[src/rtl/multicycle_controller.sv]
// multicycle_controller
// Multicycle fetch/decode/execute/memory/writeback sequencer. Owns the PC,
// the instruction latch, the registered ALU operands and the writeback mux.
// Memory traffic uses a req/ack handshake with a bounded wait; misaligned
// fetches and bus errors trap into sticky error states.
// Optional feature: define INSTRET_EN to add a 64-bit retired-instruction
// counter on output port instret.

module multicycle_controller #(
    parameter int              XLEN         = 32,
    parameter logic [XLEN-1:0] RESET_VECTOR = {XLEN{1'b0}},
    parameter int              MEM_TIMEOUT  = 15
) (
    input  logic            clk,
    input  logic            rst,
    output logic            mem_req,
    output logic            mem_we,
    output logic [1:0]      mem_size,
    output logic [XLEN-1:0] mem_addr,
    output logic [XLEN-1:0] mem_wdata,
    input  logic [XLEN-1:0] mem_rdata,
    input  logic            mem_ack,
    input  logic            mem_err,
    output logic [XLEN-1:0] instr,
    input  logic            dec_error,
    input  logic            dec_load,
    input  logic [2:0]      dec_load_size,
    input  logic [1:0]      dec_store_size,
    input  logic            dec_reg_write,
    input  logic            dec_jump,
    input  logic            dec_jal,
    input  logic            dec_branch,
    input  logic            branch_taken,
    input  logic            rs1_use_pc,
    input  logic            rs2_use_imm,
    input  logic [XLEN-1:0] immediate,
    input  logic [XLEN-1:0] rv1,
    input  logic [XLEN-1:0] rv2,
    output logic [XLEN-1:0] alu_a,
    output logic [XLEN-1:0] alu_b,
    input  logic [XLEN-1:0] alu_out,
    output logic            rf_we,
    output logic [XLEN-1:0] rf_wdata,
    output logic [XLEN-1:0] pc,
    output logic [3:0]      state,
    output logic            halted
`ifdef INSTRET_EN
    ,
    output logic [63:0]     instret
`endif
);

    localparam logic [3:0] S_START        = 4'h0;
    localparam logic [3:0] S_FETCH        = 4'h1;
    localparam logic [3:0] S_WAIT_FETCH   = 4'h2;
    localparam logic [3:0] S_DECODE       = 4'h3;
    localparam logic [3:0] S_EXECUTE      = 4'h4;
    localparam logic [3:0] S_MEM_ACCESS   = 4'h5;
    localparam logic [3:0] S_WAIT_MEM     = 4'h6;
    localparam logic [3:0] S_WRITEBACK    = 4'h7;
    localparam logic [3:0] S_MEM_ERROR    = 4'hD;
    localparam logic [3:0] S_DECODE_ERROR = 4'hE;
    localparam logic [3:0] S_FSM_ERROR    = 4'hF;

    localparam logic [7:0]      TMO_LAST  = 8'(MEM_TIMEOUT - 1);
    localparam logic [XLEN-1:0] PC_STEP   = XLEN'(32'd4);
    localparam logic [XLEN-1:0] LSB_CLEAR = {{(XLEN-1){1'b1}}, 1'b0};

    // Memory size code for a load, selected by its funct3.
    function automatic logic [1:0] load_mem_size(input logic [2:0] funct3);
        logic [1:0] size;
        case (funct3)
            3'b000, 3'b100: size = 2'b01;
            3'b001, 3'b101: size = 2'b10;
            default:        size = 2'b11;
        endcase
        return size;
    endfunction

    // Sign/zero extension of right-justified load data by funct3.
    function automatic logic [XLEN-1:0] load_extend(input logic [2:0]      funct3,
                                                    input logic [XLEN-1:0] data);
        logic [XLEN-1:0] ext;
        case (funct3)
            3'b000:  ext = {{(XLEN-8){data[7]}}, data[7:0]};
            3'b001:  ext = {{(XLEN-16){data[15]}}, data[15:0]};
            3'b100:  ext = {{(XLEN-8){1'b0}}, data[7:0]};
            3'b101:  ext = {{(XLEN-16){1'b0}}, data[15:0]};
            default: ext = data;
        endcase
        return ext;
    endfunction

    logic [3:0]      state_r,     state_s;
    logic            halted_r,    halted_s;
    logic [XLEN-1:0] pc_r,        pc_s;
    logic [XLEN-1:0] instr_r,     instr_s;
    logic [XLEN-1:0] alu_a_r,     alu_a_s;
    logic [XLEN-1:0] alu_b_r,     alu_b_s;
    logic            mem_req_r,   mem_req_s;
    logic            mem_we_r,    mem_we_s;
    logic [1:0]      mem_size_r,  mem_size_s;
    logic [XLEN-1:0] mem_addr_r,  mem_addr_s;
    logic [XLEN-1:0] mem_wdata_r, mem_wdata_s;
    logic [XLEN-1:0] load_data_r, load_data_s;
    logic [7:0]      tmo_cnt_r,   tmo_cnt_s;
    logic            rf_we_r,     rf_we_s;
    logic [XLEN-1:0] rf_wdata_r,  rf_wdata_s;

    logic            mem_access_s;
    logic            tmo_hit_s;
    logic [XLEN-1:0] pc_plus4_s;
    logic [XLEN-1:0] jalr_sum_s;

    assign mem_access_s = dec_load | (dec_store_size != 2'b00);
    assign tmo_hit_s    = (tmo_cnt_r == TMO_LAST);
    assign pc_plus4_s   = pc_r + PC_STEP;
    assign jalr_sum_s   = rv1 + immediate;

    // State register, plus the halted flag derived from the next state.
    always_ff @(posedge clk or negedge rst) begin
        if (!rst) begin
            state_r  <= S_START;
            halted_r <= 1'b0;
        end else begin
            state_r  <= state_s;
            halted_r <= halted_s;
        end
    end

    // Next-state logic; wait states leave on ack, bus error or timeout.
    always_comb begin
        state_s = state_r;
        case (state_r)
            S_START: state_s = S_FETCH;
            S_FETCH: begin
                if (pc_r[1:0] != 2'b00) begin
                    state_s = S_MEM_ERROR;
                end else begin
                    state_s = S_WAIT_FETCH;
                end
            end
            S_WAIT_FETCH: begin
                if (mem_ack) begin
                    if (mem_err) begin
                        state_s = S_MEM_ERROR;
                    end else begin
                        state_s = S_DECODE;
                    end
                end else if (tmo_hit_s) begin
                    state_s = S_MEM_ERROR;
                end else begin
                    state_s = S_WAIT_FETCH;
                end
            end
            S_DECODE: state_s = S_EXECUTE;
            S_EXECUTE: begin
                if (dec_error) begin
                    state_s = S_DECODE_ERROR;
                end else begin
                    state_s = S_MEM_ACCESS;
                end
            end
            S_MEM_ACCESS: begin
                if (mem_access_s) begin
                    state_s = S_WAIT_MEM;
                end else begin
                    state_s = S_WRITEBACK;
                end
            end
            S_WAIT_MEM: begin
                if (mem_ack) begin
                    if (mem_err) begin
                        state_s = S_MEM_ERROR;
                    end else begin
                        state_s = S_WRITEBACK;
                    end
                end else if (tmo_hit_s) begin
                    state_s = S_MEM_ERROR;
                end else begin
                    state_s = S_WAIT_MEM;
                end
            end
            S_WRITEBACK:    state_s = S_FETCH;
            S_MEM_ERROR:    state_s = S_MEM_ERROR;
            S_DECODE_ERROR: state_s = S_DECODE_ERROR;
            S_FSM_ERROR:    state_s = S_FSM_ERROR;
            default:        state_s = S_FSM_ERROR;
        endcase
    end

    // Next values of the bus, datapath and writeback registers per state.
    always_comb begin
        pc_s        = pc_r;
        instr_s     = instr_r;
        alu_a_s     = alu_a_r;
        alu_b_s     = alu_b_r;
        mem_req_s   = mem_req_r;
        mem_we_s    = mem_we_r;
        mem_size_s  = mem_size_r;
        mem_addr_s  = mem_addr_r;
        mem_wdata_s = mem_wdata_r;
        load_data_s = load_data_r;
        tmo_cnt_s   = tmo_cnt_r;
        rf_we_s     = 1'b0;
        rf_wdata_s  = rf_wdata_r;
        case (state_r)
            S_FETCH: begin
                if (pc_r[1:0] == 2'b00) begin
                    mem_req_s  = 1'b1;
                    mem_addr_s = pc_r;
                    mem_we_s   = 1'b0;
                    mem_size_s = 2'b11;
                    tmo_cnt_s  = 8'd0;
                end else begin
                    mem_req_s  = 1'b0;
                end
            end
            S_WAIT_FETCH: begin
                if (mem_ack) begin
                    mem_req_s = 1'b0;
                    if (!mem_err) begin
                        instr_s = mem_rdata;
                    end else begin
                        instr_s = instr_r;
                    end
                end else if (tmo_hit_s) begin
                    mem_req_s = 1'b0;
                end else begin
                    tmo_cnt_s = tmo_cnt_r + 8'd1;
                end
            end
            S_EXECUTE: begin
                if (rs1_use_pc) begin
                    alu_a_s = pc_r;
                end else begin
                    alu_a_s = rv1;
                end
                if (rs2_use_imm) begin
                    alu_b_s = immediate;
                end else begin
                    alu_b_s = rv2;
                end
            end
            S_MEM_ACCESS: begin
                if (mem_access_s) begin
                    mem_req_s   = 1'b1;
                    mem_addr_s  = alu_out;
                    mem_wdata_s = rv2;
                    mem_we_s    = (dec_store_size != 2'b00);
                    tmo_cnt_s   = 8'd0;
                    if (dec_store_size != 2'b00) begin
                        mem_size_s = dec_store_size;
                    end else begin
                        mem_size_s = load_mem_size(dec_load_size);
                    end
                end else begin
                    mem_req_s = 1'b0;
                end
            end
            S_WAIT_MEM: begin
                if (mem_ack) begin
                    mem_req_s = 1'b0;
                    if (!mem_err) begin
                        load_data_s = load_extend(dec_load_size, mem_rdata);
                    end else begin
                        load_data_s = load_data_r;
                    end
                end else if (tmo_hit_s) begin
                    mem_req_s = 1'b0;
                end else begin
                    tmo_cnt_s = tmo_cnt_r + 8'd1;
                end
            end
            S_WRITEBACK: begin
                rf_we_s = dec_reg_write;
                if (dec_jump) begin
                    rf_wdata_s = pc_plus4_s;
                end else if (dec_load) begin
                    rf_wdata_s = load_data_r;
                end else begin
                    rf_wdata_s = alu_out;
                end
                if (dec_jump && dec_jal) begin
                    pc_s = pc_r + immediate;
                end else if (dec_jump) begin
                    pc_s = jalr_sum_s & LSB_CLEAR;
                end else if (dec_branch && branch_taken) begin
                    pc_s = pc_r + immediate;
                end else begin
                    pc_s = pc_plus4_s;
                end
            end
            default: begin
                mem_req_s = 1'b0;
            end
        endcase
        halted_s = (state_s == S_MEM_ERROR) || (state_s == S_DECODE_ERROR) ||
                   (state_s == S_FSM_ERROR);
    end

    // Datapath and bus registers; reset drops any outstanding request at once.
    always_ff @(posedge clk or negedge rst) begin
        if (!rst) begin
            pc_r        <= RESET_VECTOR;
            instr_r     <= {XLEN{1'b0}};
            alu_a_r     <= {XLEN{1'b0}};
            alu_b_r     <= {XLEN{1'b0}};
            mem_req_r   <= 1'b0;
            mem_we_r    <= 1'b0;
            mem_size_r  <= 2'b00;
            mem_addr_r  <= {XLEN{1'b0}};
            mem_wdata_r <= {XLEN{1'b0}};
            load_data_r <= {XLEN{1'b0}};
            tmo_cnt_r   <= 8'd0;
            rf_we_r     <= 1'b0;
            rf_wdata_r  <= {XLEN{1'b0}};
        end else begin
            pc_r        <= pc_s;
            instr_r     <= instr_s;
            alu_a_r     <= alu_a_s;
            alu_b_r     <= alu_b_s;
            mem_req_r   <= mem_req_s;
            mem_we_r    <= mem_we_s;
            mem_size_r  <= mem_size_s;
            mem_addr_r  <= mem_addr_s;
            mem_wdata_r <= mem_wdata_s;
            load_data_r <= load_data_s;
            tmo_cnt_r   <= tmo_cnt_s;
            rf_we_r     <= rf_we_s;
            rf_wdata_r  <= rf_wdata_s;
        end
    end

`ifdef INSTRET_EN
    logic [63:0] instret_r;

    // Retired-instruction count: one per WRITEBACK cycle, wraps naturally.
    always_ff @(posedge clk or negedge rst) begin
        if (!rst) begin
            instret_r <= 64'd0;
        end else if (state_r == S_WRITEBACK) begin
            instret_r <= instret_r + 64'd1;
        end else begin
            instret_r <= instret_r;
        end
    end

    assign instret = instret_r;
`endif

    assign state     = state_r;
    assign halted    = halted_r;
    assign pc        = pc_r;
    assign instr     = instr_r;
    assign alu_a     = alu_a_r;
    assign alu_b     = alu_b_r;
    assign mem_req   = mem_req_r;
    assign mem_we    = mem_we_r;
    assign mem_size  = mem_size_r;
    assign mem_addr  = mem_addr_r;
    assign mem_wdata = mem_wdata_r;
    assign rf_we     = rf_we_r;
    assign rf_wdata  = rf_wdata_r;

endmodule

[config.mk]
export PLATFORM = ihp-sg13g2
export DESIGN_NAME = multicycle_controller
export DESIGN_NICKNAME = d
export VERILOG_FILES = /design/src/rtl/multicycle_controller.sv
export SDC_FILE = /design/constraint.sdc
export NUM_CORES = 1
export LEC_CHECK = 0
export BUFFER_PORTS_ARGS = -buffer_cell sg13g2_buf_4
export CAP_MARGIN = 30
export CORE_UTILIZATION = 30
export CTS_BUF_LIST = sg13g2_buf_16
export DETAILED_ROUTE_END_ITERATION = 8
export PLACE_DENSITY = 0.49
export SLEW_MARGIN = 25
export SYNTH_ARGS = -nofsm -noshare
export SYNTH_HDL_FRONTEND = slang
export SYNTH_SLANG_ARGS = --single-unit
[constraint.sdc]
create_clock -name clk -period 3.9 [get_ports clk]
set_clock_uncertainty 0.05 [all_clocks]
set_input_delay 0.195 -clock clk [delete_from_list [all_inputs] [get_ports clk]]
set_output_delay 0.195 -clock clk [all_outputs]
set_load 0.01 [all_outputs]
[ihp-sg13g2_excerpts/config.mk]
# Some lines of ihp-sg13g2/config.mk
# The design's config.mk overrides what is set with ?=.
export DONT_USE_CELLS += \
sg13g2_lgcp_1 \
sg13g2_sighold \
sg13g2_slgcp_1 \
sg13g2_dfrbp_2
export IO_PLACER_V ?= Metal2
export IO_PLACER_H ?= Metal3
export MIN_ROUTING_LAYER    ?= Metal2
export MAX_ROUTING_LAYER    ?= Metal5
[ihp-sg13g2_excerpts/tech.lef]
# Some lines of ihp-sg13g2/lef/sg13g2_tech.lef
LAYER Metal2
  TYPE ROUTING ;
  DIRECTION VERTICAL ;
  PITCH 0.48 ;
  WIDTH 0.20 ;
END Metal2
LAYER Metal3
  TYPE ROUTING ;
  DIRECTION HORIZONTAL ;
  PITCH 0.42 ;
  WIDTH 0.20 ;
END Metal3
LAYER Metal4
  TYPE ROUTING ;
  DIRECTION VERTICAL ;
  PITCH 0.48 ;
  WIDTH 0.20 ;
END Metal4
LAYER Metal5
  TYPE ROUTING ;
  DIRECTION HORIZONTAL ;
  PITCH 0.42 ;
  WIDTH 0.20 ;
END Metal5
# Some lines of ihp-sg13g2/lef/sg13g2_stdcell.lef
SITE CoreSite
  CLASS CORE ;
  SIZE 0.48 BY 3.78 ;
END CoreSite
[ihp-sg13g2_excerpts/setRC.tcl]
# Some lines of ihp-sg13g2/setRC.tcl
# Resistance in kohm and capacitance in pF, per um of wire. Final timing uses extracted values instead.
set_layer_rc -layer Metal2 -resistance 2.53519E-03 -capacitance 1.69121E-04
set_layer_rc -layer Metal3 -resistance 1.54329E-03 -capacitance 1.82832E-04
set_layer_rc -layer Metal4 -resistance 6.31424E-04 -capacitance 1.66454E-04
set_layer_rc -layer Metal5 -resistance 6.84051E-04 -capacitance 8.57431E-05
set_wire_rc -signal -resistance 2.07259E-03 -capacitance 1.73072E-04
set_wire_rc -clock -resistance 2.48603E-03 -capacitance 1.44812E-04
[ihp-sg13g2_excerpts/cells.lib]
/* An excerpt, not the whole library; the values are those that the flow read. It holds, for a
   selection of cell families, the type with the most instances after synthesis of the first run.
   Some cells of the worst setup path after layout of the first run are included. Some of that
   path's arcs have their delay table, with only the index points near the path's slews and loads.
   Of an arc's conditions, only those that set its delay on the path are kept. Everything else is
   left out. */
/* ihp-sg13g2/lib/sg13g2_stdcell_typ_1p20V_25C.lib */
library (sg13g2_stdcell_typ_1p20V_25C) {
  delay_model : table_lookup;
  capacitive_load_unit (1,pf);
  leakage_power_unit : "1pW";
  time_unit : "1ns";
  voltage_unit : "1V";
  nom_temperature : 25;
  nom_voltage : 1.2;
  operating_conditions (sg13g2_stdcell_typ_1p20V_25C) {
    process : 1;
    temperature : 25;
    voltage : 1.2;
  }
  lu_table_template (TIMING_DELAY_7x7ds1) {
    variable_1 : input_net_transition;
    variable_2 : total_output_net_capacitance;
  }
  cell (sg13g2_a221oi_1) {
    area : 14.5152;
    pin (Y) {
      direction : "output";
      function : "!((A1*A2)+(B1*B2)+C1)";
      max_capacitance : 0.3;
      timing () {
        related_pin : "B1";
        timing_sense : negative_unate;
        timing_type : combinational;
        when : "(A1 * !A2 * B2 * !C1)";
        cell_rise (TIMING_DELAY_7x7ds1) {
          index_1 ("0.174, 0.3294");
          index_2 ("0.001, 0.0234, 0.039");
          values ( \
            "0.141586, 0.351917, 0.490416", \
            "0.169938, 0.40228, 0.54362" \
          );
        }
      }
    }
    pin (A1) {
      direction : "input";
      capacitance : 0.00296655;
    }
    pin (A2) {
      direction : "input";
      capacitance : 0.00300247;
    }
    pin (B1) {
      direction : "input";
      capacitance : 0.00292453;
    }
    pin (B2) {
      direction : "input";
      capacitance : 0.00302059;
    }
    pin (C1) {
      direction : "input";
      capacitance : 0.0028559;
    }
  }
  cell (sg13g2_and3_1) {
    area : 12.7008;
    pin (X) {
      direction : "output";
      function : "(A*B*C)";
      max_capacitance : 0.3;
      timing () {
        related_pin : "C";
        timing_sense : positive_unate;
        timing_type : combinational;
        cell_rise (TIMING_DELAY_7x7ds1) {
          index_1 ("0.0186, 0.0966, 0.174");
          index_2 ("0.001, 0.0234");
          values ( \
            "0.102966, 0.178324", \
            "0.132, 0.208011", \
            "0.152779, 0.230248" \
          );
        }
      }
    }
    pin (A) {
      direction : "input";
      capacitance : 0.00253572;
    }
    pin (B) {
      direction : "input";
      capacitance : 0.00251441;
    }
    pin (C) {
      direction : "input";
      capacitance : 0.00252248;
    }
  }
  cell (sg13g2_dfrbpq_1) {
    area : 48.9888;
    cell_leakage_power : 510.516;
    pin (Q) {
      direction : "output";
      function : "IQ";
      max_capacitance : 0.3;
      timing () {
        related_pin : "CLK";
        timing_sense : non_unate;
        timing_type : rising_edge;
        cell_rise (TIMING_DELAY_7x7ds1) {
          index_1 ("0.0186, 0.0966, 0.174");
          index_2 ("0.0234, 0.039, 0.0648");
          values ( \
            "0.221556, 0.264872, 0.336742", \
            "0.259702, 0.303134, 0.374646", \
            "0.28525, 0.328671, 0.400172" \
          );
        }
      }
    }
    pin (CLK) {
      direction : "input";
      capacitance : 0.00276968;
    }
    pin (D) {
      direction : "input";
      capacitance : 0.00141962;
    }
    pin (RESET_B) {
      direction : "input";
      capacitance : 0.00508666;
    }
    ff (IQ,IQN) {
      clear : "RESET_B'";
      clocked_on : "CLK";
      next_state : "D";
    }
  }
  cell (sg13g2_nand2_1) {
    area : 7.2576;
    cell_leakage_power : 81.2456;
    pin (Y) {
      direction : "output";
      function : "!(A*B)";
      max_capacitance : 0.3;
    }
    pin (A) {
      direction : "input";
      capacitance : 0.00288593;
    }
    pin (B) {
      direction : "input";
      capacitance : 0.00297812;
    }
  }
  cell (sg13g2_nand2_2) {
    area : 10.8864;
    pin (Y) {
      direction : "output";
      function : "!(A*B)";
      max_capacitance : 0.6;
      timing () {
        related_pin : "B";
        timing_sense : negative_unate;
        timing_type : combinational;
        cell_fall (TIMING_DELAY_7x7ds1) {
          index_1 ("0.0186, 0.0966, 0.174");
          index_2 ("0.001, 0.0468");
          values ( \
            "0.0335398, 0.133185", \
            "0.0573555, 0.170153", \
            "0.0707263, 0.201703" \
          );
        }
      }
    }
    pin (A) {
      direction : "input";
      capacitance : 0.00559162;
    }
    pin (B) {
      direction : "input";
      capacitance : 0.00571313;
    }
  }
  cell (sg13g2_nor3_2) {
    area : 16.3296;
    pin (Y) {
      direction : "output";
      function : "!(A+B+C)";
      max_capacitance : 0.6;
      timing () {
        related_pin : "C";
        timing_sense : negative_unate;
        timing_type : combinational;
        cell_rise (TIMING_DELAY_7x7ds1) {
          index_1 ("0.174, 0.3294, 0.6408");
          index_2 ("0.001, 0.0468");
          values ( \
            "0.0837911, 0.313448", \
            "0.103388, 0.372808", \
            "0.131708, 0.469908" \
          );
        }
      }
    }
    pin (A) {
      direction : "input";
      capacitance : 0.00575969;
    }
    pin (B) {
      direction : "input";
      capacitance : 0.0057518;
    }
    pin (C) {
      direction : "input";
      capacitance : 0.00557185;
    }
  }
  cell (sg13g2_o21ai_1) {
    area : 9.072;
    cell_leakage_power : 126.64;
    pin (Y) {
      direction : "output";
      function : "!((A1+A2)*B1)";
      max_capacitance : 0.3;
      timing () {
        related_pin : "B1";
        timing_sense : negative_unate;
        timing_type : combinational;
        when : "(!A1 * A2)";
        cell_fall (TIMING_DELAY_7x7ds1) {
          index_1 ("0.0186, 0.0966, 0.174");
          index_2 ("0.001, 0.0234, 0.039");
          values ( \
            "0.0305325, 0.125421, 0.189685", \
            "0.0513187, 0.164905, 0.230136", \
            "0.0623565, 0.198658, 0.268314" \
          );
        }
      }
    }
    pin (A1) {
      direction : "input";
      capacitance : 0.00337155;
    }
    pin (A2) {
      direction : "input";
      capacitance : 0.0033406;
    }
    pin (B1) {
      direction : "input";
      capacitance : 0.00320963;
    }
  }
  cell (sg13g2_xor2_1) {
    area : 14.5152;
    pin (X) {
      direction : "output";
      function : "(A^B)";
      max_capacitance : 0.3;
      timing () {
        related_pin : "B";
        timing_sense : non_unate;
        timing_type : combinational;
        cell_rise (TIMING_DELAY_7x7ds1) {
          index_1 ("0.0186, 0.0966");
          index_2 ("0.001, 0.0234");
          values ( \
            "0.0503842, 0.183117", \
            "0.0767082, 0.215298" \
          );
        }
      }
    }
    pin (A) {
      direction : "input";
      capacitance : 0.00574527;
    }
    pin (B) {
      direction : "input";
      capacitance : 0.00513561;
    }
  }
}
After elaboration in Yosys (flattened, before gate mapping)
Index checks and enable logic that the tools add are counted.

storage, ports and cells
  bits in registers = 274
  output and inout bits = 234
  input port bits = 178
  logic and storage cells = 105

operators by class
  equality and inequality tests = 21
  reductions and logical operators = 22
  bitwise operators = 3
  add/sub/neg operators = 4
  muxes and demuxes = 40

operators by type and width
  cell                                                  number
  two-way mux 32 bit                                    9
  case mux 32 bit (4 select lines)                      1
  adder 32 bit                                          2
  case mux 32 bit (2 select lines)                      1
  case mux 4 bit (9 select lines)                       1
  adder 32 x 3 -> 32 bit (second input constant)        1
  two-way mux 4 bit                                     8
  two-way mux 8 bit                                     4
  case mux 8 bit (3 select lines)                       1
  equality test 4 bit (second input constant)           5
  equality test 4 x 3 -> 1 bit (second input constant)  4
  OR reduction 2 bit                                    5
  AND reduction 3 bit                                   3
  adder 8 x 1 -> 8 bit (second input constant)          1
  equality test 4 x 2 -> 1 bit (second input constant)  2
  equality test 8 x 4 -> 1 bit (second input constant)  1
  two-way mux 1 bit                                     8
  inequality test 2 bit (second input constant)         4
  case mux 2 bit (2 select lines)                       2
  equality test 3 bit (second input constant)           2
  two-way mux 2 bit                                     3
  nonzero test 2 bit                                    3
  AND reduction 5 bit                                   1
  equality test 4 x 1 -> 1 bit (second input constant)  1
  other kinds (13)                                      17

Logic depth before layout (Yosys ltp)
Gate-level depths: netlist of the first run.

  depth in word-level cells = 7
  depth in mapped cells = 22
  gate-level depth less buffers = 15

Worst setup path after synthesis of the first run
OpenSTA, ideal clock, no wires.

  path type = register -> register
  start point = register pc_r[2], in the netlist pc[2]
  end point = register pc_r[31], in the netlist pc[31]
  stages on the path, launching flop included = 23
  setup time = 0.125 ns
  path slack = 1.134 ns
  data required time = 3.725 ns
  clock period less this slack = 2.766 ns
  buffers on the path = 7
  arrival = 2.592 ns
  path through = dfrbpq_1 -> buf_16 -> and4_1 -> buf_8 -> nand4_1 -> buf_4 -> nor4_2 -> and2_2 -> buf_8 -> and3_1 -> buf_4 -> nand4_1 -> nor3_2 -> and2_2 -> buf_8 -> and2_2 -> buf_8 -> nand2_2 -> xor2_1 -> nand2b_2 -> nand4_1 -> a221oi_1 -> o21ai_1

on the way
  longest elaborated chain between the ends = 4
  elaborated cells on any way between the ends = 5
  classes of those cells = 2 x add/sub; 3 x mux

ends and longest elaborated chain
  element                                                 RTL line       source
  start, declared                                         96             logic [XLEN-1:0] pc_r, pc_s;
  start signal, assigned                                  319            pc_r <= pc_s;
  adder 32 x 3 -> 32 bit or adder 32 bit (tied branches)  117, 285, 289
  two-way mux 32 bit                                      288            end else if (dec_branch && branch_taken) begin
  two-way mux 32 bit                                      286            end else if (dec_jump) begin
  two-way mux 32 bit (*)                                  284            if (dec_jump && dec_jal) begin

Mark *: on every way between the ends. The rest lies on a longest branch, timed or not.
A chain may end at the register's enable or synchronous reset.

Worst setup path in the final report of the first run
  start point = register pc_r[5], in the netlist pc[5]
  end point = register pc_r[31], in the netlist pc[31]

Same word-level chain as after synthesis.

Cells and area after synthesis of the first run, for the excerpt's cell types
cells by type
  cell              number  total area (um^2)
  o21ai_1           288     2612.7
  nand2_1           277     2010.4
  dfrbpq_1          273     13373.9
  xor2_1            35      508.0
  a221oi_1          18      261.3
  and3_1            14      177.8
  nor3_2            2       32.7
  nand2_2           1       10.9
  other types (28)  1163    11913.1
  all cells         2071    30900.8

Slew, load and delay along the final worst setup path of the first run
Loads are pin plus wire capacitance. Wire resistance can move a delay away from a plain table lookup.

start of the path
  path type = register -> register
  launch clock arrival = 0.2821 ns

arcs
  cell      timing arc  edge in and out  wire delay to the input (ns)  input transition (ns)  output load (pF)  cell delay (ns)  arrival at the output (ns)
  dfrbpq_1  CLK->Q      rise->rise       0.0000                        0.0254                 0.0243            0.2272           0.5093
  and4_1    A->X        rise->rise       0.0001                        0.1044                 0.0263            0.2381           0.7475
  nand4_1   D->Y        rise->fall       0.0005                        0.1244                 0.0349            0.3885           1.1364
  nor4_2    B->Y        fall->rise       0.0005                        0.4023                 0.0268            0.3506           1.4876
  and2_2    B->X        rise->rise       0.0011                        0.2970                 0.0144            0.1983           1.6870
  and3_1    C->X        rise->rise       0.0001                        0.0546                 0.0163            0.1678           1.8550
  nand4_1   D->Y        rise->fall       0.0002                        0.0866                 0.0165            0.2305           2.0857
  nor3_2    C->Y        fall->rise       0.0002                        0.2435                 0.0095            0.1384           2.2242
  and2_2    B->X        rise->rise       0.0001                        0.1227                 0.0191            0.1594           2.3837
  and2_2    B->X        rise->rise       0.0002                        0.0615                 0.0218            0.1404           2.5243
  nand2_2   B->Y        rise->fall       0.0002                        0.0644                 0.0058            0.0588           2.5833
  xor2_1    B->X        fall->rise       0.0000                        0.0633                 0.0073            0.1035           2.6868
  nand2b_2  A_N->Y      rise->rise       0.0001                        0.1026                 0.0083            0.1204           2.8072
  nand4_1   B->Y        rise->fall       0.0001                        0.0454                 0.0094            0.1472           2.9545
  a221oi_1  B1->Y       fall->rise       0.0001                        0.2005                 0.0058            0.1918           3.1464
  o21ai_1   B1->Y       rise->fall       0.0000                        0.1405                 0.0019            0.0626           3.2090

end of the path
  arrival = 3.2090 ns
  data required time = 4.0124 ns
  path slack = 0.8034 ns

==> summary.md, run 1 <==
| Metric | Value |
|---|---|
| Initial Util | 0.3035 |
| Synth Flop Type | dfrbpq_1 |
| Vias in the first global route | approximately 17000 |
| Post-synthesis mux area share | 0.06048 |
| Post-CTS Setup Bufs | 0 |
| Skew-Pair Late Insertion Delay | 0.29 ns |
| Crit path max fanout | 6 |
| Slew @ Worst Pin | ~0.53 ns |
| Clock Power Share | 0.387 |
| CTS tree | built |
| Synth Cell Area | about 31000 um2 |
| Switching Share | 0.1951 |
| Hold Path Class | in -> reg |
| DRT iter0 DRCs | ~770 |
| Endpoint type of the worst setup path | register |
| Clock Path Buffers | 3 |
| Unique masters post-synth | 36 |
| Synthesized area per cell | ~15 um2 |
| Fill cells | roughly 6500 |
| Core Box Area | 101800 um2 |
| Logic pwr share | 0.109 |
| Critical path arrival | roughly 3.2 ns |
| Final Net Count | 2732 |
| WL/cell | approximately 36 um |
| Critical path, cell by cell | and4_1, nand4_1, nor4_2, and2_2, and3_1, nand4_1, nor3_2, and2_2, and2_2, nand2_2, xor2_1, nand2b_2, nand4_1, a221oi_1, o21ai_1 |
| RSZ-0062 raised after global routing | false |
| Largest family of logic cells by synthesized area | simple AND/OR/NAND/NOR gates |
| Setup TNS | 0 ns |
| Critical path data required time | roughly 4 ns |
| Root buffer cell | buf_16 |
| Vias per std cell | ~6.1 |
| Tot GR Track Use | 0.09370 |
| Most common cell after layout, fill and taps aside | buf_4 |
| H-tree lvl count | 3 |
| DP HPWL | about 78000 um |
| Net Sw Power | around 1400 uW |
| Area Growth Syn to Fin | 26.69% |
| Chip width | around 360 um |
| Final WL | 92830 um |
| Antenna fix cells | 0 |
| Chip height | about 360 um |
| Multi-input gate area | 15070 um2 |
| Post-route minimum period | around 3.1 ns |
| Top delay family on crit path | simple AND/OR/NAND/NOR gates |
| Antenna-violating nets left | 0 |
| Hold-fix buffers, CTS | 24 |
| Well Taps | 0 |
| Static leakage | 4.164 uW |
| Share of layout cells above drive strength 1 | 0.1880 |
| Post-synthesis cell count | just over 2000 |
| Reg power frac | 0.505 |
| Post-synth net total | approximately 2200 |
| Storage element area | approximately 13000 um2 |
| Compound-Gate Fraction of Synth Area | 0.1813 |
| Slowest cell on crit path | nand4_1 |
| CP Class | reg -> reg |
| Final setup fails | 0 |
| DR vias | around 16000 |
| GRT Residual Overflow | 0 |
| Crit path largest cell delay | ~0.39 ns |
| Num rows | 84 |
| Resize count post-CTS | 0 |
| Total CTS buffers | 44 |
| Maximum VDD drop | 5630 uV |
| Tot Pwr | ~7300 uW |
| Status | completed |
| RePlAce Congestion | about 0.56 |
| Total die area | roughly 130000 um2 |
| Commonest cells after routing, fill and taps aside | buf_4 (411), o21ai_1 (288), nand2_1 (277) |
| Max Cap Viol | 0 |
| Simple-Gate Fraction of Synth Area | 0.1913 |
| Clock Sinks | approximately 270 |
| Number of synthesis warnings | 1 |
| Crit start category | register |
| CTS clock-pin slew for the worst setup and hold paths | ~0.03 ns |
| I/O pin count | a little over 400 |
| Largest net degree at the start of global routing | 9 |
| Yosys reg bits | 273 |
| IO buf count | about 400 |
| Final-report hold violation count | 0 |
| Remaining DRCs | 0 |
| Relative slew slack | 0.7881 |
| Sequential area share after synthesis | 0.4328 |
| Max frequency | approximately 0.32 GHz |
| WP buf/inv | 0 |
| Pwr dens | between 150 and 200 nW/um2 |
| P_int | just under 6000 uW |
| First-pass GRT wire length | around 130000 um |
| DR pass1 iterations | 4 |
| Antenna violations before repair | 0 |
| Period utilisation layout | 0.7940 |
| Max-fanout violation count | 0 |
| XOR/XNOR Fraction of Synth Area | 0.05449 |
| Final Max Slew Viols | 0 |
==> per-layer routing <==
layer | wire length (um) | GRT usage | share of wire | vias up
Metal1 | - | - | - | 8191
Metal2 | 44680 | 0.2069 | 0.48 | 7306
Metal3 | 46900 | 0.1700 | 0.51 | 228
Metal4 | 1241 | 0.0001665 | 0.013 | 3
Metal5 | 6 | 0 | 0.000065 | -
==> final timing paths <==
kind / depth (start not counted) / slack, ns / start / to
max in group asynchronous: 6 / 2.53 / rst / rf_wdata[26]
worst max register to register: 15 / 0.80 / pc[5] / pc[31]
worst min-delay path: 3 / 0.05 / mem_rdata[18] / load_data_r[18]
worst min register to register: 2 / 0.23 / mem_addr[5] / mem_addr[5]
min in group asynchronous: 2 / 0.30 / rst / instr[13]
worst max-delay path: 15 / 0.80 / pc[5] / pc[31]
==> sequential cells by signal (all words and copies together) (netlist names) <==
| signal | count |
|---|---|
| rf_we | 1 |
| alu_a | 32 |
| load_data_r | 32 |
| pc | 32 |
| halted | 1 |
| rf_wdata | 32 |
| mem_we | 1 |
| mem_addr | 32 |
| instr | 32 |
| state | 3 |
| mem_wdata | 32 |
| alu_b | 32 |
| mem_size | 2 |
| tmo_cnt_r | 8 |
| mem_req | 1 |
==> per-stage QoR <==
stage	setup WS, ns	cell area (um2)	util	instances	hold slack (ns)
after floorplan	1.134	30900	-	2071	0.2126
after global placement	0.8960	36440	0.3579	2481	0.2256
after detailed placement	0.8015	36440	0.3579	2481	0.2283
after CTS	0.8083	39100	0.3841	2556	0.0003445
after global routing	0.5558	39150	0.3846	2559	0.0005046
final	0.8034	39150	0.3846	2559	0.05007
==> cell families (layout without fill, tap and decap cells) <==
| group | count (synthesis) | after routing |
|---|---|---|
| AO/OA/AOI/OAI | 588 | 588 |
| multiplexers | 103 | 103 |
| buffers and inverters | 299 | 787 |
| XOR/XNOR | 116 | 116 |
| AND/OR/NAND/NOR | 692 | 692 |
| flip-flops | 273 | 273 |
==> area by class of cell <==
type / instances / share of cell area
Multi-Input combinational cell: 1499 / 0.3848
Sequential cell: 273 / 0.3416
Timing Repair Buffer: 662 / 0.2052
Clock buffer: 50 / 0.05793
Inverter: 74 / 0.01029
Clock inverter: 1 / 0.0001390
==> worst min-delay path, cell delays in order <==
cell and delay (ns):
buf_4 0.06, nand2_1 0.04, a22oi_1 0.04
==> synthesized netlist by cell type (19+ instances only) <==
cell type / count / area share
nand2b_1: 27 / 0.0079
nand2_1: 277 / 0.065
xor2_1: 35 / 0.016
and2_1: 29 / 0.0085
buf_2: 34 / 0.010
buf_1: 166 / 0.039
o21ai_1: 288 / 0.085
xnor2_1: 81 / 0.038
nor3_1: 42 / 0.012
nor2_1: 115 / 0.027
or2_1: 19 / 0.0056
a22oi_1: 55 / 0.019
nand3_1: 27 / 0.0079
a21oi_1: 208 / 0.061
dfrbpq_1: 273 / 0.43
nor2b_1: 83 / 0.024
mux2_1: 103 / 0.060
inv_1: 74 / 0.013
==> power by group through the flow <==
stage	Combinational [uW]	Sequential, uW	Clock, uW
global placement	776	3700	0
CTS	798	3680	2850
global route	873	3680	2960
detailed placement	779	3700	0
floorplan	441	3700	0
finish	793	3680	2820
Note: power is estimated with default switching activity, not from simulation.
==> inputs of run 2 (changes only) <==
==> constraint.sdc (replaced) <==
create_clock -name clk -period 2.97 [get_ports clk]
set_clock_uncertainty 0.05 [all_clocks]
set_input_delay 0.1485 -clock clk [delete_from_list [all_inputs] [get_ports clk]]
set_output_delay 0.1485 -clock clk [all_outputs]
set_load 0.01 [all_outputs]
==> run 2 against run 1 <==
Compared with the run above:
- die area unchanged
- clock power grew 31%
- power up 32%
- combinational power is 40% higher
- clock-buffer cell count is the same
- final area up 3.2%
- first-iteration DRC count is 0.13% lower
==> summary.md, run 2 (synthesized netlist as in run 1, its figures left out) <==
| Metric | Value |
|---|---|
| Status | completed |
| Well Taps | 0 |
| Relative slew slack | 0.5562 |
| Largest net degree at the start of global routing | 9 |
| Hold endpoint | alu_b[25] |
| Static leakage | approximately 4.1 uW |
| P_int | 7746 uW |
| Endpoint type of the worst setup path | register |
| Final worst setup slack | around 0.17 ns |
| Net Sw Power | 1877 uW |
| Slew @ Worst Pin | about 1.1 ns |
| Setup TNS | 0 ns |
| Final Max Slew Viols | 0 |
| R2R depth | 16 |
| Resize count post-CTS | 0 |
| Skew-Pair Late Insertion Delay | 0.28 ns |
| FF-to-FF setup slack | ~0.17 ns |
| Root buffer cell | buf_16 |
| Tot Pwr | roughly 9600 uW |
| CTS tree | built |
| DRT iter0 DRCs | 765 |
| Post-Place Setup Slack | between 0.1 and 0.15 ns |
| Switching Share | 0.1950 |
| Core Box Area | 101800 um2 |
| IO buf count | slightly above 400 |
| Antenna violations before repair | 0 |
| Min-delay src | immediate[25] |
| Most common cell after layout, fill and taps aside | buf_4 |
| WL/cell | about 35 um |
| Commonest cells after routing, fill and taps aside | buf_4 (411), o21ai_1 (288), nand2_1 (277) |
| Hold Path Class | in -> reg |
| Hold WS | ~0.056 ns |
| GRT Residual Overflow | 0 |
| Final-report hold violation count | 0 |
| Crit path max fanout | 7 |
| Finished Cell Area | between 40000 and 50000 um2 |
| Total CTS buffers | 44 |
| DP HPWL | 78610 um |
| Critical path arrival | 2.91 ns |
| Hold path cells | 3 |
| CP Class | reg -> reg |
| Num rows | 84 |
| Remaining DRCs | 0 |
| Area Growth Syn to Fin | 30.75% |
| Antenna-violating nets left | 0 |
| Final setup fails | 0 |
| Max Cap Viol | 0 |
| Critical path data required time | slightly above 3 ns |
| I/O pin count | 412 |
| Chip width | between 300 and 400 um |
| Dpl cell area | between 30000 and 40000 um2 |
| Vias per std cell | 6.074 |
| Metal3 Wirelength | 47000 um |
| Antenna fix cells | 0 |
| DR pass1 iterations | 4 |
| Share of layout cells above drive strength 1 | 0.1880 |
| DR vias | 16090 |
| Chip height | ~360 um |
| RSZ-0062 raised after global routing | false |
| CP Launch Point | pc[10] |
| Pwr dens | 238.3 nW/um2 |
| Total die area | between 100000 and 150000 um2 |
| H-tree lvl count | 3 |
| Max-fanout violation count | 0 |
| RePlAce Congestion | ~0.56 |
| WL Metal2 | 45490 um |
| Final WL | approximately 94000 um |
| Maximum VDD drop | roughly 4500 uV |
| Post-route minimum period | roughly 2.8 ns |
| Metal4 wire len | approximately 1200 um |
| Worst r2r src | pc[10] |
| Vias in the first global route | roughly 17000 |
| Clock Path Buffers | 3 |
| Reg-to-reg endpoint | pc[31] |
| Reg power frac | 0.502 |
| Final Net Count | around 2800 |
| Max frequency | 0.3569 GHz |
| First-pass GRT wire length | 136100 um |
| Period utilisation layout | 0.9433 |
| Logic pwr share | 0.115 |
| Crit start category | register |
| Clock Sinks | between 200 and 300 |
| Initial Util | 0.3035 |
| Tot GR Track Use | 0.09519 |
| Clock Power Share | 0.383 |
| CTS clock-pin slew for the worst setup and hold paths | approximately 0.03 ns |
[run 2: changes by cell type in the layout (fill, tap and decap cells not counted)]
cell,delta
dlygate4sd3_1,+63
buf_2,+17
buf_1,+10
[run 2: cell type report]
type,count,area [um2]
clock buffers,50,2268
clock inverters,1,5.443
fillers,6451,61400
inverters,74,402.8
multi-input cells,1499,15070
flip-flops and latches,273,13370
repair buffers,752,9290
[run 2: metrics by stage]
step / instances / util
after detailed placement: 2504 / 0.3598
after global placement: 2504 / 0.3598
final: 2649 / 0.3969
after CTS: 2642 / 0.3961
after floorplan: 2071 / -
after global routing: 2649 / 0.3969
[run 2: worst max-delay path by stage]
stage	depth (start not counted)	endpoint	slack, ns
after global routing	16	pc[31]	0.01
after floorplan	22	pc[31]	0.20
after CTS	15	pc[31]	0.12
after detailed placement	15	pc[31]	0.14
final	16	pc[31]	0.17
after global placement	15	pc[31]	0.16
[run 2: what timing repair did]
action | in CTS | in global routing
hold buffers | 87 | 3
hold endpoints to repair | 115 | 3
endpoints found under the setup margin | 0 | 2
setup buffers | 0 | 4
[run 2: per-layer routing]
metal / track usage / up-vias / part of all wire
Metal5: 0 / - / 0.00019
Metal4: 0.0001999 / 2 / 0.013
Metal3: 0.1725 / 205 / 0.50
Metal2: 0.2105 / 7506 / 0.49
Metal1: - / 8378 / -
[run 2: critical path: stages, from the launching register on]
cell and delay, ns:
dfrbpq_1 0.22, a21o_1 0.14, a21oi_1 0.11, nand4_1 0.31, nor4_2 0.27, nor4_2 0.11, or4_1 0.24, a221oi_1 0.18
or2_1 0.13, a221oi_1 0.04, buf_2 0.15, nor4_2 0.17, nor4_2 0.10, and2_1 0.08, or4_1 0.18, a221oi_1 0.14
o21ai_1 0.06
[run 2: power groups by stage]
stage	Sequential, uW	Clock, uW	Combinational (uW)
2_1_floorplan	4860	0	579
3_3_place_gp	4860	0	1030
3_5_place_dp	4860	0	1040
4_1_cts	4830	3730	1110
5_1_grt	4830	3880	1220
6_report	4830	3690	1110
==> inputs of run 3 (changes only) <==
--- a/config.mk
+++ b/config.mk
@@ -5,7 +5,7 @@
 export SDC_FILE = /design/constraint.sdc
 export NUM_CORES = 1
 export LEC_CHECK = 0
-export BUFFER_PORTS_ARGS = -buffer_cell sg13g2_buf_4
+export BUFFER_PORTS_ARGS = -buffer_cell sg13g2_buf_2
 export CAP_MARGIN = 30
 export CORE_UTILIZATION = 30
 export CTS_BUF_LIST = sg13g2_buf_16
==> constraint.sdc (replaced) <==
create_clock -name clk -period 2.97 [get_ports clk]
set_clock_uncertainty 0.05 [all_clocks]
set_input_delay 0.297 -clock clk [delete_from_list [all_inputs] [get_ports clk]]
set_output_delay 0.297 -clock clk [all_outputs]
set_load 0.01 [all_outputs]
==> run 3 against run 2 <==
Compared with the run above:
- setup slack improved by 0.024 ns
- global-route usage decreased by 0.078 points
- flip-flop and latch count unchanged
- largest power group unchanged
==> summary.md, run 3 (synthesized netlist as in run 1, its figures left out) <==
| Metric | Value |
|---|---|
| First-pass GRT wire length | 134200 um |
| Clock Path Buffers | 3 |
| Final Max Slew Viols | 0 |
| CTS tree | built |
| I/O pin count | 412 |
| Period utilisation layout | 0.9352 |
| Fill cells | roughly 6700 |
| Max Cap Viol | 0 |
| Pwr dens | 257.6 nW/um2 |
| Vias in the first global route | 16750 |
| Initial Util | 0.3035 |
| Post-CTS Setup Bufs | 0 |
| Well Taps | 0 |
| Antenna fix cells | 0 |
| Storage element area | about 13000 um2 |
| Relative slew slack | 0.5990 |
| Multi-input gate area | ~15000 um2 |
| Share of layout cells above drive strength 1 | 0.1936 |
| Total die area | about 130000 um2 |
| Final WL | 93570 um |
| Tot GR Track Use | 0.09441 |
| Status | completed |
| Resize count post-CTS | 0 |
| Skew-Pair Late Insertion Delay | about 0.28 ns |
| Clock Sinks | 273 |
| Most common cell after layout, fill and taps aside | buf_2 |
| DP HPWL | around 80000 um |
| Area Growth Syn to Fin | 19.35% |
| Antenna-violating nets left | 0 |
| Post-route minimum period | 2.778 ns |
| Endpoint type of the worst setup path | register |
| Largest net degree at the start of global routing | 9 |
| Slew @ Worst Pin | 1.006 ns |
| P_int | ~7600 uW |
| Total CTS buffers | 44 |
| Chip height | approximately 360 um |
| Vias per std cell | between 6 and 7 |
| DR pass1 iterations | 4 |
| IO buf count | ~410 |
| CP Launch Point | pc[10] |
| Commonest cells after routing, fill and taps aside | buf_2 (429), o21ai_1 (288), nand2_1 (277) |
| Switching Share | 0.1975 |
| Final setup fails | 0 |
| RSZ-0062 raised after global routing | false |
| Hold WS | about 0.12 ns |
| Hold-fix buffers, CTS | 0 |
| Net Sw Power | roughly 1900 uW |
| Num rows | 84 |
| Core Box Area | 101800 um2 |
| Final Net Count | approximately 2800 |
| Logic pwr share | 0.103 |
| Worst r2r src | pc[10] |
| DRT iter0 DRCs | roughly 730 |
| RePlAce Congestion | between 0.5 and 0.6 |
| Remaining DRCs | 0 |
| Hold Path Class | in -> reg |
| Max frequency | between 0.3 and 0.4 GHz |
| GRT Residual Overflow | 0 |
| H-tree lvl count | 3 |
| Critical path data required time | between 3 and 4 ns |
| CP Class | reg -> reg |
| Clock Power Share | 0.389 |
| Max-fanout violation count | 0 |
| Chip width | 356.0 um |
| CTS clock-pin slew for the worst setup and hold paths | ~0.030 ns |
| Final-report hold violation count | 0 |
| Root buffer cell | buf_16 |
| Static leakage | approximately 4.2 uW |
| Reg power frac | 0.508 |
| Crit start category | register |
| Crit path max fanout | 7 |
| Maximum VDD drop | about 13000 uV |
| Critical path arrival | ~2.9 ns |
| Setup TNS | 0 ns |
| Min-delay src | dec_reg_write |
| DR vias | 15840 |
| Antenna violations before repair | 0 |
| WL/cell | between 30 and 40 um |
==> run 3: cell types whose count changed in the layout (fill, tap and decap cells not counted) <==
cell           before  now
buf_1             233  254
buf_2              18  429
buf_4             411    2
dlygate4sd3_1      90    0
==> run 3: power by group through the flow <==
| stage | Clock, uW | Combinational (uW) | Sequential [uW] |
|---|---|---|---|
| detailed placement | 0 | 978 | 4860 |
| global route | 3890 | 1080 | 4830 |
| finish | 3700 | 976 | 4830 |
| global placement | 0 | 970 | 4860 |
| CTS | 3740 | 982 | 4830 |
| floorplan | 0 | 579 | 4860 |
==> run 3: final timing paths <==
path                                         to  slack [ns]  depth (start not counted)
worst max-delay path                     pc[31]        0.19                         17
worst min-delay path                      rf_we        0.12                          2
worst max register to register           pc[31]        0.19                         17
worst min register to register         alu_a[7]        0.23                          2
max in group asynchronous          rf_wdata[31]        1.64                          5
min in group asynchronous       load_data_r[11]        0.32                          1
==> run 3: worst max-delay path, cell delays in order, from the launching register on <==
cell      delay (ns)
dfrbpq_1        0.23
a21o_1          0.14
a21oi_1         0.12
nand4_1         0.15
buf_2           0.14
nor4_2          0.21
nor4_2          0.11
or4_1           0.23
a221oi_1        0.19
or2_1           0.14
a221oi_1        0.05
buf_2           0.14
nor4_2          0.17
nor4_2          0.10
and2_1          0.08
or4_1           0.18
a221oi_1        0.15
o21ai_1         0.07
==> run 3: metrics by stage <==
step	area (um2)	setup slack (ns)	cells	util	power, uW
2_1_floorplan	30900	0.2038	2071	-	5435
3_3_place_gp	34610	0.1135	2531	0.3399	5831
3_5_place_dp	34610	0.1100	2531	0.3399	5839
4_1_cts	36880	0.2479	2582	0.3623	9547
5_1_grt	36880	0.03252	2582	0.3623	9796
6_report	36880	0.1923	2582	0.3623	9499
==> run 3: cell type report <==
type,count,share of cell area
multi-input cells,1499,0.4085
flip-flops and latches,273,0.3626
repair buffers,685,0.1563
clock buffers,50,0.06149
inverters,74,0.01092
clock inverters,1,0.0001476
==> run 3: metal layers <==
layer | share of wire | routed length [um] | up-vias | track usage
Metal1 | - | - | 8242 | -
Metal2 | 0.48 | 45170 | 7337 | 0.2085
Metal3 | 0.50 | 46990 | 258 | 0.1712
Metal4 | 0.015 | 1407 | 0 | 0.0002665
Metal5 | 0 | 0 | - | 0
